[src/rtl/draw_ctrl.sv]
// Drawing controller: clears the frame buffer, then hands off to the circle engine,
// merging both pixel sources into one registered, clipped VGA pixel stream.
module draw_ctrl #(
    parameter int SCREEN_W = 160,
    parameter int SCREEN_H = 120,
    parameter int CLEAR_EN = 1
) (
    input  logic       clk,
    input  logic       rst_n,
    input  logic       start,
    input  logic [2:0] colour,
    output logic       done,
    output logic       circ_start,
    input  logic       circ_done,
    input  logic [7:0] circ_x,
    input  logic [6:0] circ_y,
    input  logic       circ_plot,
    output logic [7:0] vga_x,
    output logic [6:0] vga_y,
    output logic [2:0] vga_colour,
    output logic       vga_plot
);

    typedef enum logic [1:0] {IDLE, CLEAR, CIRCLE, DONE} state_t;

    localparam logic [8:0] X_LIM  = 9'(SCREEN_W);
    localparam logic [7:0] Y_LIM  = 8'(SCREEN_H);
    localparam logic [7:0] X_LAST = 8'(SCREEN_W - 1);
    localparam logic [6:0] Y_LAST = 7'(SCREEN_H - 1);

    state_t     state_q, state_d;
    logic [7:0] cx_q, cx_d;
    logic [6:0] cy_q, cy_d;
    logic [2:0] col_q, col_d;
    logic [7:0] vga_x_q, vga_x_d;
    logic [6:0] vga_y_q, vga_y_d;
    logic [2:0] vga_colour_q, vga_colour_d;
    logic       vga_plot_q, vga_plot_d;

    logic       pix_vld;
    logic [7:0] pix_x;
    logic [6:0] pix_y;
    logic [2:0] pix_col;
    logic       circ_in_frame;

    // Zero-extended so the clip test stays correct at the full 8/7-bit input range.
    assign circ_in_frame = ({1'b0, circ_x} < X_LIM) && ({1'b0, circ_y} < Y_LIM);

    always_comb begin
        state_d    = state_q;
        cx_d       = cx_q;
        cy_d       = cy_q;
        col_d      = col_q;
        pix_vld    = 1'b0;
        pix_x      = cx_q;
        pix_y      = cy_q;
        pix_col    = 3'd0;
        done       = 1'b0;
        circ_start = 1'b0;

        case (state_q)
            IDLE: begin
                cx_d = 8'd0;
                cy_d = 7'd0;
                if (start) begin
                    col_d   = colour;
                    state_d = (CLEAR_EN != 0) ? CLEAR : CIRCLE;
                end
            end
            CLEAR: begin
                // Dropping start abandons the pass; nothing is generated in that cycle.
                if (!start) begin
                    state_d = IDLE;
                end else begin
                    pix_vld = 1'b1;
                    if (cy_q == Y_LAST) begin
                        cy_d = 7'd0;
                        if (cx_q == X_LAST) begin
                            cx_d    = 8'd0;
                            state_d = CIRCLE;
                        end else begin
                            cx_d = cx_q + 8'd1;
                        end
                    end else begin
                        cy_d = cy_q + 7'd1;
                    end
                end
            end
            CIRCLE: begin
                circ_start = 1'b1;
                if (!start) begin
                    state_d = IDLE;
                end else begin
                    pix_vld = circ_plot && circ_in_frame;
                    pix_x   = circ_x;
                    pix_y   = circ_y;
                    pix_col = col_q;
                    if (circ_done) begin
                        state_d = DONE;
                    end
                end
            end
            DONE: begin
                done = 1'b1;
                if (!start) begin
                    state_d = IDLE;
                end
            end
            default: state_d = IDLE;
        endcase
    end

    always_comb begin
        vga_plot_d   = pix_vld;
        vga_x_d      = pix_vld ? pix_x   : vga_x_q;
        vga_y_d      = pix_vld ? pix_y   : vga_y_q;
        vga_colour_d = pix_vld ? pix_col : vga_colour_q;
    end

    always_ff @(posedge clk) begin
        if (!rst_n) begin
            state_q      <= IDLE;
            cx_q         <= 8'd0;
            cy_q         <= 7'd0;
            col_q        <= 3'd0;
            vga_x_q      <= 8'd0;
            vga_y_q      <= 7'd0;
            vga_colour_q <= 3'd0;
            vga_plot_q   <= 1'b0;
        end else begin
            state_q      <= state_d;
            cx_q         <= cx_d;
            cy_q         <= cy_d;
            col_q        <= col_d;
            vga_x_q      <= vga_x_d;
            vga_y_q      <= vga_y_d;
            vga_colour_q <= vga_colour_d;
            vga_plot_q   <= vga_plot_d;
        end
    end

    assign vga_x      = vga_x_q;
    assign vga_y      = vga_y_q;
    assign vga_colour = vga_colour_q;
    assign vga_plot   = vga_plot_q;

endmodule
[config.mk]
export PLATFORM = ihp-sg13g2
export DESIGN_NAME = draw_ctrl
export DESIGN_NICKNAME = d
export VERILOG_FILES = /design/src/rtl/draw_ctrl.sv
export SDC_FILE = /design/constraint.sdc
export NUM_CORES = 1
export LEC_CHECK = 0
export ABC_AREA = 1
export BUFFER_PORTS_ARGS = -buffer_cell sg13g2_buf_2
export CAP_MARGIN = 20
export CORE_MARGIN = 20
export CORE_UTILIZATION = 50
export DETAILED_ROUTE_END_ITERATION = 12
export GPL_TIMING_DRIVEN = 0
export PLACE_DENSITY = 0.76
export SYNTH_ARGS = -nofsm -noshare
export SYNTH_HDL_FRONTEND = slang
export SYNTH_SLANG_ARGS = --single-unit
[constraint.sdc]
create_clock -name clk -period 1.5 [get_ports clk]
set_input_delay 0.15 -clock clk [delete_from_list [all_inputs] [get_ports clk]]
set_output_delay 0.15 -clock clk [all_outputs]
set_load 0.1 [all_outputs]
After elaboration in Yosys (flattened, before gate mapping)
Index checks and enable logic that the tools add are counted.

operators by class
  add/sub/neg operators = 2
  magnitude comparators = 2
  equality and inequality tests = 12
  mux-type cells = 26
  reduce and logical (&&, ||, !) cells = 8

operators with widths
  kind                                                             number
  8-bit 2-to-1 mux                                                 5
  7-bit 2-to-1 mux                                                 4
  8-bit case mux with 2 select lines                               1
  2-bit 2-to-1 mux                                                 7
  7-bit case mux with 2 select lines                               1
  3-bit inequality test, second input constant                     3
  8-bit by 1-bit adder with 8-bit output, second input constant    1
  8-bit == test, second input constant                             1
  8-bit < comparator, second input constant                        1
  2-bit inequality test, second input constant                     4
  2-bit case mux with 4 select lines                               1
  7-bit by 1-bit adder with 7-bit output, second input constant    1
  7-bit == test, second input constant                             1
  7-bit < comparator, second input constant                        1
  3-bit 2-to-1 mux                                                 2
  5-bit AND reduction                                              1
  2-bit == test, second input constant                             2
  1-bit 2-to-1 mux                                                 4
  2-bit AND reduction                                              2
  3-bit AND reduction                                              1
  2-bit by 1-bit == test with 1-bit output, second input constant  1
  1-bit logical AND                                                2
  2-bit zero test                                                  1
  1-bit case mux with 2 select lines                               1
  2-bit nonzero test                                               1

storage, ports and cells
  flip-flop bits (word level) = 39
  bits of input ports = 23
  output and inout port bits = 21
  logic and storage cells = 58

Longest topological paths before layout
Gate-level depths: netlist (run 1).

  depth after elaboration = 5
  gate-level depth with buffers = 10
  mapped depth without buffers = 10

Worst setup path after synthesis (run 1)
Ideal clock, no wire load.

  path type = reg2reg
  from = reg state_q[1]
  to = reg vga_x_q[2] (netlist: vga_x[2])
  library setup time = 0.130 ns
  data arrival time = 0.923 ns
  data required time = 1.370 ns
  slack = 0.447 ns
  cell stages (with the launch flop) = 8
  buffers on the path = 1
  clock period less this slack = 1.053 ns
  path through = dfrbpq_1 -> inv_1 -> nor3_2 -> nand4_1 -> nand2_2 -> buf_2 -> nor2_1 -> nor3_1

on the way
  cells in the longest elaborated chain, start to end = 2
  elaborated cells on any way between the ends = 4
  those cells by class = 2 x eq/ne; 2 x mux

RTL lines
  what                                                                              RTL line  RTL
  start, declared                                                                   31        state_t state_q, state_d;
  start signal, assigned                                                            131       state_q <= state_d;
  2-bit == test / 2-bit by 1-bit == test with 1-bit output (equally long branches)  61        case (state_q)
  1-bit case mux with 2 select lines / 8-bit 2-to-1 mux (equally long branches)     61
  end signal, assigned                                                              135       vga_x_q <= vga_x_d;
  end, declared                                                                     35        logic [7:0] vga_x_q, vga_x_d;

Parallel ways exist; a longest one is shown, timed or not.
A chain may end at the register's enable or synchronous reset.

Final worst setup path (run 1)
  from = reg state_q[1]
  to = reg vga_y_q[1] (netlist: vga_y[1])

on the way
  cells in the longest elaborated chain, start to end = 2
  elaborated cells on any way between the ends = 4
  those cells by class = 2 x eq/ne; 2 x mux

RTL lines
  what                                                                              RTL line  RTL
  2-bit == test / 2-bit by 1-bit == test with 1-bit output (equally long branches)  61
  1-bit case mux with 2 select lines / 7-bit 2-to-1 mux (equally long branches)     61
  end signal, assigned                                                              136       vga_y_q <= vga_y_d;
  end, declared                                                                     36        logic [6:0] vga_y_q, vga_y_d;

Parallel ways exist; a longest one is shown, timed or not.

==> results.sh, run 1 <==
export IMPL_status="complete, no violations"
export IMPL_fill_cells=408
export IMPL_grt_pass1_wl_um=11800
export IMPL_initial_core_util_pct=52.2
export IMPL_die_y_um=126
export IMPL_post_drt_wl_per_cell_um=20.7
export IMPL_io_pins=44
export IMPL_tightest_slew_ns=0.289
export IMPL_critPathRequiredTime_ns=1.60
export IMPL_critPathLaunch="state_q[1]"
export IMPL_gr_usage_metal3_pct=9.88
export IMPL_hold_buffers=0
export IMPL_dpl_cell_count=353
export IMPL_core_um2=7150
export IMPL_irDropWorstVdd_v=0.00460
export IMPL_portBuffers=43
export IMPL_dp_hpwl_um=6020
export IMPL_rsz0062_at_grt="false"
export IMPL_critPathKind="flop to flop"
export IMPL_worstPathMaxFanout=8
export IMPL_cap_violations=0
export IMPL_antenna_found_initial=0
export IMPL_die_w_um=126
export IMPL_fmax_mhz=725
export IMPL_drt_wl_total_um=7600
export IMPL_fin_cells=367
export IMPL_finalHoldViolCount=0
export IMPL_power_leakage_uw=0.168
export IMPL_fin_crit_ns=1.38
export IMPL_hp_class="primary input to flop"
export IMPL_drt_pre_antenna_iters=4
export IMPL_drv_fanout=0
export IMPL_drt_vias_per_instance=5.30
export IMPL_critPathCapture="vga_y[1]"
export IMPL_grt_use_total_pct=6.75
export IMPL_ant_nets=0
export IMPL_final_layout_size_suffix_gt1_share_pct=17.7
export IMPL_reg2reg_to="vga_y[1]"
export IMPL_cp_arrival_ns=1.48
export IMPL_rows=22
export IMPL_drt_initial_drc_count=91
export IMPL_cts_sinks=39
export IMPL_dieArea_um2=16000
export IMPL_rr_worst_depth=11
export IMPL_via_count=1946
export IMPL_synthCells=261
export IMPL_slowest_stage="dfrbpq_1"
export IMPL_setup_violations=0
export IMPL_area_growth_pct=25.1
export IMPL_crit_top_cell="buf_4"
export IMPL_place_gp_congestion=0.483
export IMPL_num_antenna_cells=0
export IMPL_nNetsFinal=391
export IMPL_path_cells="inv_1 -> nor3_2 -> nand4_1 -> nand2_2 -> buf_4 -> inv_2 -> buf_4 -> buf_4 -> buf_2 -> nor2b_1 -> nor3_1"
export IMPL_ys_warn_count=1
export IMPL_clkSlewWorstSetupHoldPaths_ns=0.04
export IMPL_cts_tree="done"
export IMPL_grt_util_metal4_pct=0
export IMPL_r2r_slack_ns=0.12
export IMPL_cts_made_buffers=9
export IMPL_h_tree_depth=3
export IMPL_grt_pass1_vias=1934
export IMPL_finalWorstSetupSlack_ns=0.121
export IMPL_cts_path_max_buffers=2
export IMPL_ctsRootBufferMaster="buf_4"
export IMPL_start_kind="flop"
export IMPL_tapCellCount=0
export IMPL_synth_avg_cell_area_um2=14.3
export IMPL_slowest_delay_ns=0.22
export IMPL_seq_area_frac_synth_pct=51.2
export IMPL_final_setup_tns_ns=0
export IMPL_finalCritPeriodShare_pct=91.9
export IMPL_synthDistinctLibCells=23
export IMPL_powerDensity_nw_per_um2=680
export IMPL_max_slew_margin_pct=88.5
export IMPL_synth_area_um2=3730
export IMPL_grt_overflow=0
export IMPL_timing_rr_start="state_q[1]"
export IMPL_pre_cts_slack_ns=-0.174
export IMPL_cp_end_kind="flop"
export IMPL_drc=0
export IMPL_gr_usage_metal2_pct=18.2
export IMPL_grt_busiest_layer="Metal2"
export IMPL_yosys_register_bits=39
export IMPL_grt_max_degree=9
export IMPL_total_power_uw=3170
export IMPL_final_max_slew_viol_count=0
export IMPL_finClkSkew_ns=0.00743
export IMPL_hold_start="rst_n"
export IMPL_clock_latency_ns=0.22
==> where the power goes <==
group / total [uW] / internal, uW / switching (uW)
clock network: 452 / 222 / 230
logic: 1060 / 284 / 775
registers: 1660 / 1610 / 51.4
total: 3170 / 2120 / 1060
==> Yosys cell counts <==
| cell type | number | area, um2 |
|---|---|---|
| nand3_1 | 13 | 118 |
| nor3_2 | 1 | 16.3 |
| nor2_1 | 46 | 334 |
| nand2_2 | 1 | 10.9 |
| nand4_1 | 2 | 21.8 |
| nand2b_1 | 1 | 9.07 |
| a221oi_1 | 1 | 14.5 |
| inv_2 | 1 | 7.26 |
| a21oi_1 | 31 | 281 |
| nor2b_1 | 30 | 272 |
| xnor2_1 | 1 | 14.5 |
| o21ai_1 | 8 | 72.6 |
| a21o_1 | 1 | 12.7 |
| nor3_1 | 22 | 200 |
| nand2b_2 | 1 | 14.5 |
| buf_1 | 6 | 43.5 |
| nand2_1 | 28 | 203 |
| and3_1 | 1 | 12.7 |
| dfrbpq_1 | 39 | 1910 |
| tiehi | 1 | 7.26 |
| buf_4 | 1 | 14.5 |
| buf_2 | 1 | 9.07 |
| inv_1 | 24 | 131 |
==> cell type report <==
| cell class | count | area (um2) | share of cell area, % |
|---|---|---|---|
| Timing Repair Buffer | 58 | 517 | 11.1 |
| Clock inverter | 1 | 5.44 | 0.117 |
| Inverter | 25 | 140 | 2.99 |
| Sequential cell | 39 | 1910 | 41.0 |
| Tie cell | 39 | 283 | 6.07 |
| Buffer | 8 | 67.1 | 1.44 |
| Clock buffer | 9 | 131 | 2.80 |
| Multi-Input combinational cell | 188 | 1610 | 34.5 |
==> cells in the final DEF (no fill, tap or decap) <==
cell,count
dfrbpq_2,1
dfrbpq_1,38
nor3_1,22
tiehi,39
nand2_2,1
nor2_2,1
and3_1,1
nor3_2,1
nand2_1,28
o21ai_1,8
xnor2_1,1
nor2b_1,30
nand3_1,13
a21oi_1,31
buf_2,46
buf_1,17
nor2_1,45
a21o_1,1
a221oi_1,1
buf_4,12
inv_1,24
inv_2,2
nand4_1,2
nand2b_2,1
nand2b_1,1
==> stage by stage <==
step | util (%) | instance area, um2 | hold slack (ns)
after global placement | 61.5 | 4400 | 0.280
after global routing | 65.3 | 4670 | 0.126
final | 65.3 | 4670 | 0.131
after detailed placement | 62.6 | 4480 | 0.288
after CTS | 64.8 | 4630 | 0.124
after floorplan | - | 4010 | 0.257
==> state kept, by name (all words and copies together) (netlist names) <==
name	count
vga_plot	1
state_q	2
col_q	3
vga_colour	3
cy_q	7
vga_y	7
cx_q	8
vga_x	8
==> per-layer routing <==
layer / wire length, um / vias up / part of all wire (%)
Metal3: 3250 / 52 / 43
Metal4: 310 / 3 / 4.1
Metal2: 4030 / 841 / 53
Metal5: 13 / - / 0.17
Metal1: - / 1050 / -
==> what timing repair did <==
action,4_1_cts,5_1_grt
cloned,0,0
endpoints found under the hold margin,0,0
resized for setup,4,5
setup buffers,1,3
pin swaps,1,1
setup endpoints to repair,10,8
==> cell families (layout without fill, tap and decap cells) <==
| logic type | count (synthesis) | in the layout | share of synthesized area [%] |
|---|---|---|---|
| compound gates | 41 | 41 | 10.2 |
| simple gates | 146 | 146 | 32.5 |
| buf+inv | 33 | 101 | 5.50 |
| flops | 39 | 39 | 51.2 |
| other cells | 1 | 39 | 0.195 |
| xor+xnor | 1 | 1 | 0.389 |
==> worst min path at each step <==
stage | end | slack, ns | cells after the start
after CTS | vga_colour[2] | 0.12 | 3
final | vga_colour[2] | 0.13 | 3
after global placement | vga_colour[2] | 0.28 | 2
after global routing | vga_colour[2] | 0.13 | 3
after floorplan | vga_colour[0] | 0.26 | 2
after detailed placement | col_q[1] | 0.29 | 2
==> worst max-delay path: cells and delay by family, from the launching register on <==
kind | cells | cell delay, ns
AND/OR/NAND/NOR | 5 | 0.48
buffers and inverters | 6 | 0.54
flip-flops | 1 | 0.22
Note: power is estimated with default switching activity, not from simulation.
==> run 2, diff against run 1 <==
--- a/config.mk
+++ b/config.mk
@@ -8,7 +8,7 @@
 export ABC_AREA = 1
 export BUFFER_PORTS_ARGS = -buffer_cell sg13g2_buf_2
 export CAP_MARGIN = 20
-export CORE_MARGIN = 20
+export CORE_MARGIN = 24
 export CORE_UTILIZATION = 50
 export DETAILED_ROUTE_END_ITERATION = 12
 export GPL_TIMING_DRIVEN = 0
==> run 2 against run 1 <==
Effect of this change: register-to-register slack improved by 0.02 ns; non-clock buffer count fell by 3; setup slack better by 0.019 ns; critical endpoint is now vga_y[0]; largest cell class unchanged; largest power group unchanged; highest routed layer is now Metal4.
==> results.sh, run 2 (same netlist as run 1, synthesis figures left out) <==
export IMPL_grt_pass1_wl_um=12200
export IMPL_start_kind="flop"
export IMPL_drc=0
export IMPL_final_common_cell="buf_2"
export IMPL_place_area_um2=4480
export IMPL_ctsRootBufferMaster="buf_4"
export IMPL_finalHoldViolCount=0
export IMPL_slowest_stage="dfrbpq_2"
export IMPL_powerDensity_nw_per_um2=685
export IMPL_power_leakage_uw=0.171
export IMPL_irDropWorstVdd_v=0.00407
export IMPL_num_antenna_cells=0
export IMPL_cts_tree="done"
export IMPL_hp_class="primary input to flop"
export IMPL_rsz0062_at_grt="false"
export IMPL_final_layout_size_suffix_gt1_share_pct=18.4
export IMPL_setup_violations=0
export IMPL_rr_worst_depth=13
export IMPL_clkSlewWorstSetupHoldPaths_ns=0.04
export IMPL_drt_wl_total_um=7830
export IMPL_drt_initial_drc_count=120
export IMPL_clock_latency_ns=0.23
export IMPL_cts_path_max_buffers=2
export IMPL_cp_arrival_ns=1.46
export IMPL_path_cells="inv_1 -> nor2_1 -> inv_1 -> nor2_2 -> inv_2 -> nand2_2 -> buf_4 -> inv_2 -> buf_4 -> buf_4 -> buf_2 -> nor2b_1 -> nor3_1"
export IMPL_ant_nets=0
export IMPL_finClkSkew_ns=0.00577
export IMPL_antenna_found_initial=0
export IMPL_via_count=1952
export IMPL_grt_max_degree=9
export IMPL_fin_cells=364
export IMPL_cpLargestDelayFamily="buffers and inverters"
export IMPL_critPathRequiredTime_ns=1.60
export IMPL_status="complete, no violations"
export IMPL_tightest_slew_ns=0.280
export IMPL_layout_common_cells="buf_2, nor2_1, tiehi, dfrbpq_1, a21oi_1"
export IMPL_slowest_delay_ns=0.21
export IMPL_grt_pass1_vias=2020
export IMPL_area_growth_pct=24.8
export IMPL_fill_cells=399
export IMPL_cts_made_buffers=9
export IMPL_critPathKind="flop to flop"
export IMPL_cap_violations=0
export IMPL_cp_end_kind="flop"
export IMPL_initial_core_util_pct=52.2
export IMPL_r2r_slack_ns=0.14
export IMPL_post_drt_wl_per_cell_um=21.5
export IMPL_portBuffers=43
export IMPL_place_gp_congestion=0.521
export IMPL_grt_use_total_pct=6.18
export IMPL_dieArea_um2=18100
export IMPL_h_tree_depth=3
export IMPL_fmax_mhz=735
export IMPL_fin_crit_ns=1.36
export IMPL_rows=22
export IMPL_cts_sinks=39
export IMPL_max_slew_margin_pct=88.8
export IMPL_core_um2=7150
export IMPL_finalCritPeriodShare_pct=90.7
export IMPL_dpl_cell_count=353
export IMPL_crit_buf_inv=8
export IMPL_die_w_um=134
export IMPL_grt_overflow=0
export IMPL_crit_top_cell="buf_4"
export IMPL_die_y_um=134
export IMPL_tapCellCount=0
export IMPL_final_max_slew_viol_count=0
export IMPL_crit_cells=13
export IMPL_io_pins=44
export IMPL_design_area_um2=4650
export IMPL_dp_hpwl_um=6290
export IMPL_drv_fanout=0
export IMPL_drt_pre_antenna_iters=4
export IMPL_drt_vias_per_instance=5.36
export IMPL_hold_buffers=0
export IMPL_worstPathMaxFanout=8
export IMPL_holdPathStages=3
export IMPL_total_power_uw=3190
export IMPL_nNetsFinal=388
==> run 2: cell count changes in the layout (fill, tap and decap cells not counted), sizes merged <==
cell,change
buf,-3
==> run 2: final timing paths <==
kind,from,endpoint
setup reg to reg,state_q[0],vga_y[0]
hold reg to reg,vga_colour[0],vga_colour[0]
setup / recovery,state_q[0],vga_y[0]
hold / removal,rst_n,vga_colour[0]
==> run 2: worst reg2reg max path: cells and delay by family (launching register included) <==
family / cells / stage delay (ns)
simple gates: 5 / 0.36
buf+inv: 8 / 0.67
flops: 1 / 0.21
==> run 2: per-layer routing <==
metal | wire (um) | track usage, %
Metal2 | 4040 | 15.4
Metal3 | 3510 | 9.94
Metal4 | 278 | 0.0519
Metal5 | 0 | 0
==> run 2: area by class of cell <==
cell class / count / area (um2) / area share, %
Clock inverter: 1 / 5.44 / 0.117
Multi-Input combinational cell: 188 / 1620 / 34.8
Sequential cell: 39 / 1910 / 41.1
Timing Repair Buffer: 55 / 495 / 10.6
Tie cell: 39 / 283 / 6.08
Inverter: 25 / 140 / 3.00
Buffer: 8 / 67.1 / 1.44
Clock buffer: 9 / 131 / 2.81
==> run 2: repair_timing <==
item / in CTS / in global routing
endpoints found under the setup margin: 8 / 10
pin swaps: 1 / 2
resized for setup: 4 / 7
setup buffers: 1 / 0
==> run 2: power by group <==
group          internal (uW)  total, uW  switching [uW]
Sequential              1610       1660            51.7
Combinational            279       1060             784
Clock                    222        461             239
==> run 2: through the flow <==
step | util, % | hold slack, ns | setup slack [ns] | setup TNS (ns)
floorplan | - | 0.257 | 0.447 | 0
global placement | 61.5 | 0.280 | 0.201 | 0
detailed placement | 62.6 | 0.285 | -0.190 | -1.39
CTS | 64.8 | 0.113 | 0.0292 | 0
global route | 65.1 | 0.103 | 0.00565 | 0
finish | 65.1 | 0.123 | 0.140 | 0
==> run 3, diff against run 2 <==
--- a/config.mk
+++ b/config.mk
@@ -11,7 +11,6 @@
 export CORE_MARGIN = 24
 export CORE_UTILIZATION = 50
 export DETAILED_ROUTE_END_ITERATION = 12
-export GPL_TIMING_DRIVEN = 0
 export PLACE_DENSITY = 0.76
 export SYNTH_ARGS = -nofsm -noshare
 export SYNTH_HDL_FRONTEND = slang
==> run 3 against run 2 <==
Effect of this change: register-to-register slack improved by 0.07 ns; critical path depth decreased by 6; clock power decreased by 2%; fmax increased by 5.6%; wire length decreased by 10%; first-iteration DRC count decreased by 1.7%; cell count decreased by 1.4%; die area unchanged; hold slack improved by 0.0080 ns; largest power group unchanged.
==> results.sh, run 3 (same netlist as run 1, synthesis figures left out) <==
export IMPL_tapCellCount=0
export IMPL_nNetsFinal=383
export IMPL_drt_wl_total_um=7040
export IMPL_clock_latency_ns=0.22
export IMPL_cts_sinks=39
export IMPL_drv_fanout=0
export IMPL_final_setup_tns_ns=0
export IMPL_max_slew_margin_pct=89.5
export IMPL_grt_pass1_vias=1938
export IMPL_critPathRequiredTime_ns=1.58
export IMPL_post_drt_wl_per_cell_um=19.6
export IMPL_finClkSkew_ns=0.00437
export IMPL_cts_tree="done"
export IMPL_area_growth_pct=22.6
export IMPL_antenna_found_initial=0
export IMPL_dieArea_um2=18100
export IMPL_slowest_stage="dfrbpq_1"
export IMPL_final_common_cell="nor2_1"
export IMPL_total_power_uw=3120
export IMPL_drt_initial_drc_count=118
export IMPL_crit_buf_inv=2
export IMPL_portBuffers=43
export IMPL_rsz0062_at_grt="false"
export IMPL_finalCritPeriodShare_pct=85.9
export IMPL_cap_violations=0
export IMPL_drt_pre_antenna_iters=4
export IMPL_cts_path_max_buffers=2
export IMPL_slowest_delay_ns=0.22
export IMPL_io_pins=44
export IMPL_cts_setup_buffers=0
export IMPL_dp_hpwl_um=5980
export IMPL_post_cts_resize_count=0
export IMPL_initial_core_util_pct=52.2
export IMPL_final_layout_size_suffix_gt1_share_pct=15.6
export IMPL_grt_busiest_layer="Metal2"
export IMPL_hold_buffers=0
export IMPL_irDropWorstVdd_v=0.00519
export IMPL_power_leakage_uw=0.172
export IMPL_cp_arrival_ns=1.37
export IMPL_grt_max_degree=9
export IMPL_core_um2=7150
export IMPL_setup_violations=0
export IMPL_grt_util_metal4_pct=0
export IMPL_grt_overflow=0
export IMPL_cpLargestDelayFamily="simple AND/OR/NAND/NOR gates"
export IMPL_gr_usage_metal3_pct=9.22
export IMPL_layout_common_cells="nor2_1, buf_2, dfrbpq_1, tiehi, a21oi_1"
export IMPL_gr_usage_metal2_pct=14.0
export IMPL_cts_made_buffers=9
export IMPL_h_tree_depth=3
export IMPL_fmax_mhz=777
export IMPL_tightest_slew_ns=0.264
export IMPL_cp_end_kind="flop"
export IMPL_fin_crit_ns=1.29
export IMPL_die_w_um=134
export IMPL_start_kind="flop"
export IMPL_ctsRootBufferMaster="buf_4"
export IMPL_ant_nets=0
export IMPL_final_max_slew_viol_count=0
export IMPL_critPathKind="flop to flop"
export IMPL_path_cells="inv_1 -> nor3_2 -> nand4_1 -> nand2_2 -> buf_1 -> nor2_1 -> nor3_1"
export IMPL_place_gp_congestion=0.525
export IMPL_rows=22
export IMPL_drt_vias_per_instance=5.17
export IMPL_grt_use_total_pct=5.67
export IMPL_powerDensity_nw_per_um2=682
export IMPL_drc=0
export IMPL_status="complete, no violations"
export IMPL_grt_pass1_wl_um=11500
export IMPL_finalHoldViolCount=0
export IMPL_clkSlewWorstSetupHoldPaths_ns=0.04
export IMPL_via_count=1856
export IMPL_hp_class="primary input to flop"
export IMPL_num_antenna_cells=0
export IMPL_worstPathMaxFanout=8
export IMPL_die_y_um=134
-- run 3: cell types whose count changed in the layout (fill, tap and decap cells not counted) --
cell	delta
inv_1	+1
nor3_1	+1
dfrbpq_2	-2
nor3_2	-1
buf_1	+1
dfrbpq_1	+2
nor2_2	-1
nor2_1	+1
inv_2	-1
buf_2	-3
buf_4	-3
-- run 3: final timing paths --
kind,startpoint,to,slack [ns],depth (start not counted)
setup reg to reg,state_q[1],vga_x[5],0.21,7
setup / recovery,state_q[1],vga_x[5],0.21,7
hold / removal,colour[1],col_q[1],0.13,3
hold reg to reg,vga_colour[2],vga_colour[2],0.30,2
-- run 3: power by group --
part	internal, uW	switching [uW]	total [uW]
Sequential	1610	53.1	1660
Clock	222	228	450
Combinational	257	750	1010
-- run 3: layout make-up --
class | count | area (um2)
fill | 405 | 2570
sequential | 39 | 1910
multi-input combinational | 188 | 1610
timing repair buffer | 58 | 499
tie | 39 | 283
inverter | 25 | 138
clock buffer | 9 | 131
clock inverter | 1 | 5.44
-- run 3: per-stage QoR --
step | std cells | util, % | area, um2 | setup WS (ns) | hold slack, ns
final | 359 | 64.0 | 4570 | 0.212 | 0.131
after global routing | 359 | 64.0 | 4570 | 0.0566 | 0.109
after CTS | 359 | 64.0 | 4570 | 0.181 | 0.122
after detailed placement | 349 | 62.1 | 4440 | 0.194 | 0.286
after global placement | 349 | 62.1 | 4440 | 0.277 | 0.282
after floorplan | 299 | - | 4010 | 0.447 | 0.257
-- run 3: worst min-delay path: stages --
cell and delay, ns:
buf_2 0.06, o21ai_1 0.08, a21oi_1 0.03
-- run 3: routing by layer --
| metal | routed length (um) | vias to the layer above |
|---|---|---|
| Metal5 | 0 | - |
| Metal4 | 105 | 0 |
| Metal3 | 3260 | 22 |
| Metal2 | 3680 | 798 |
| Metal1 | - | 1036 |
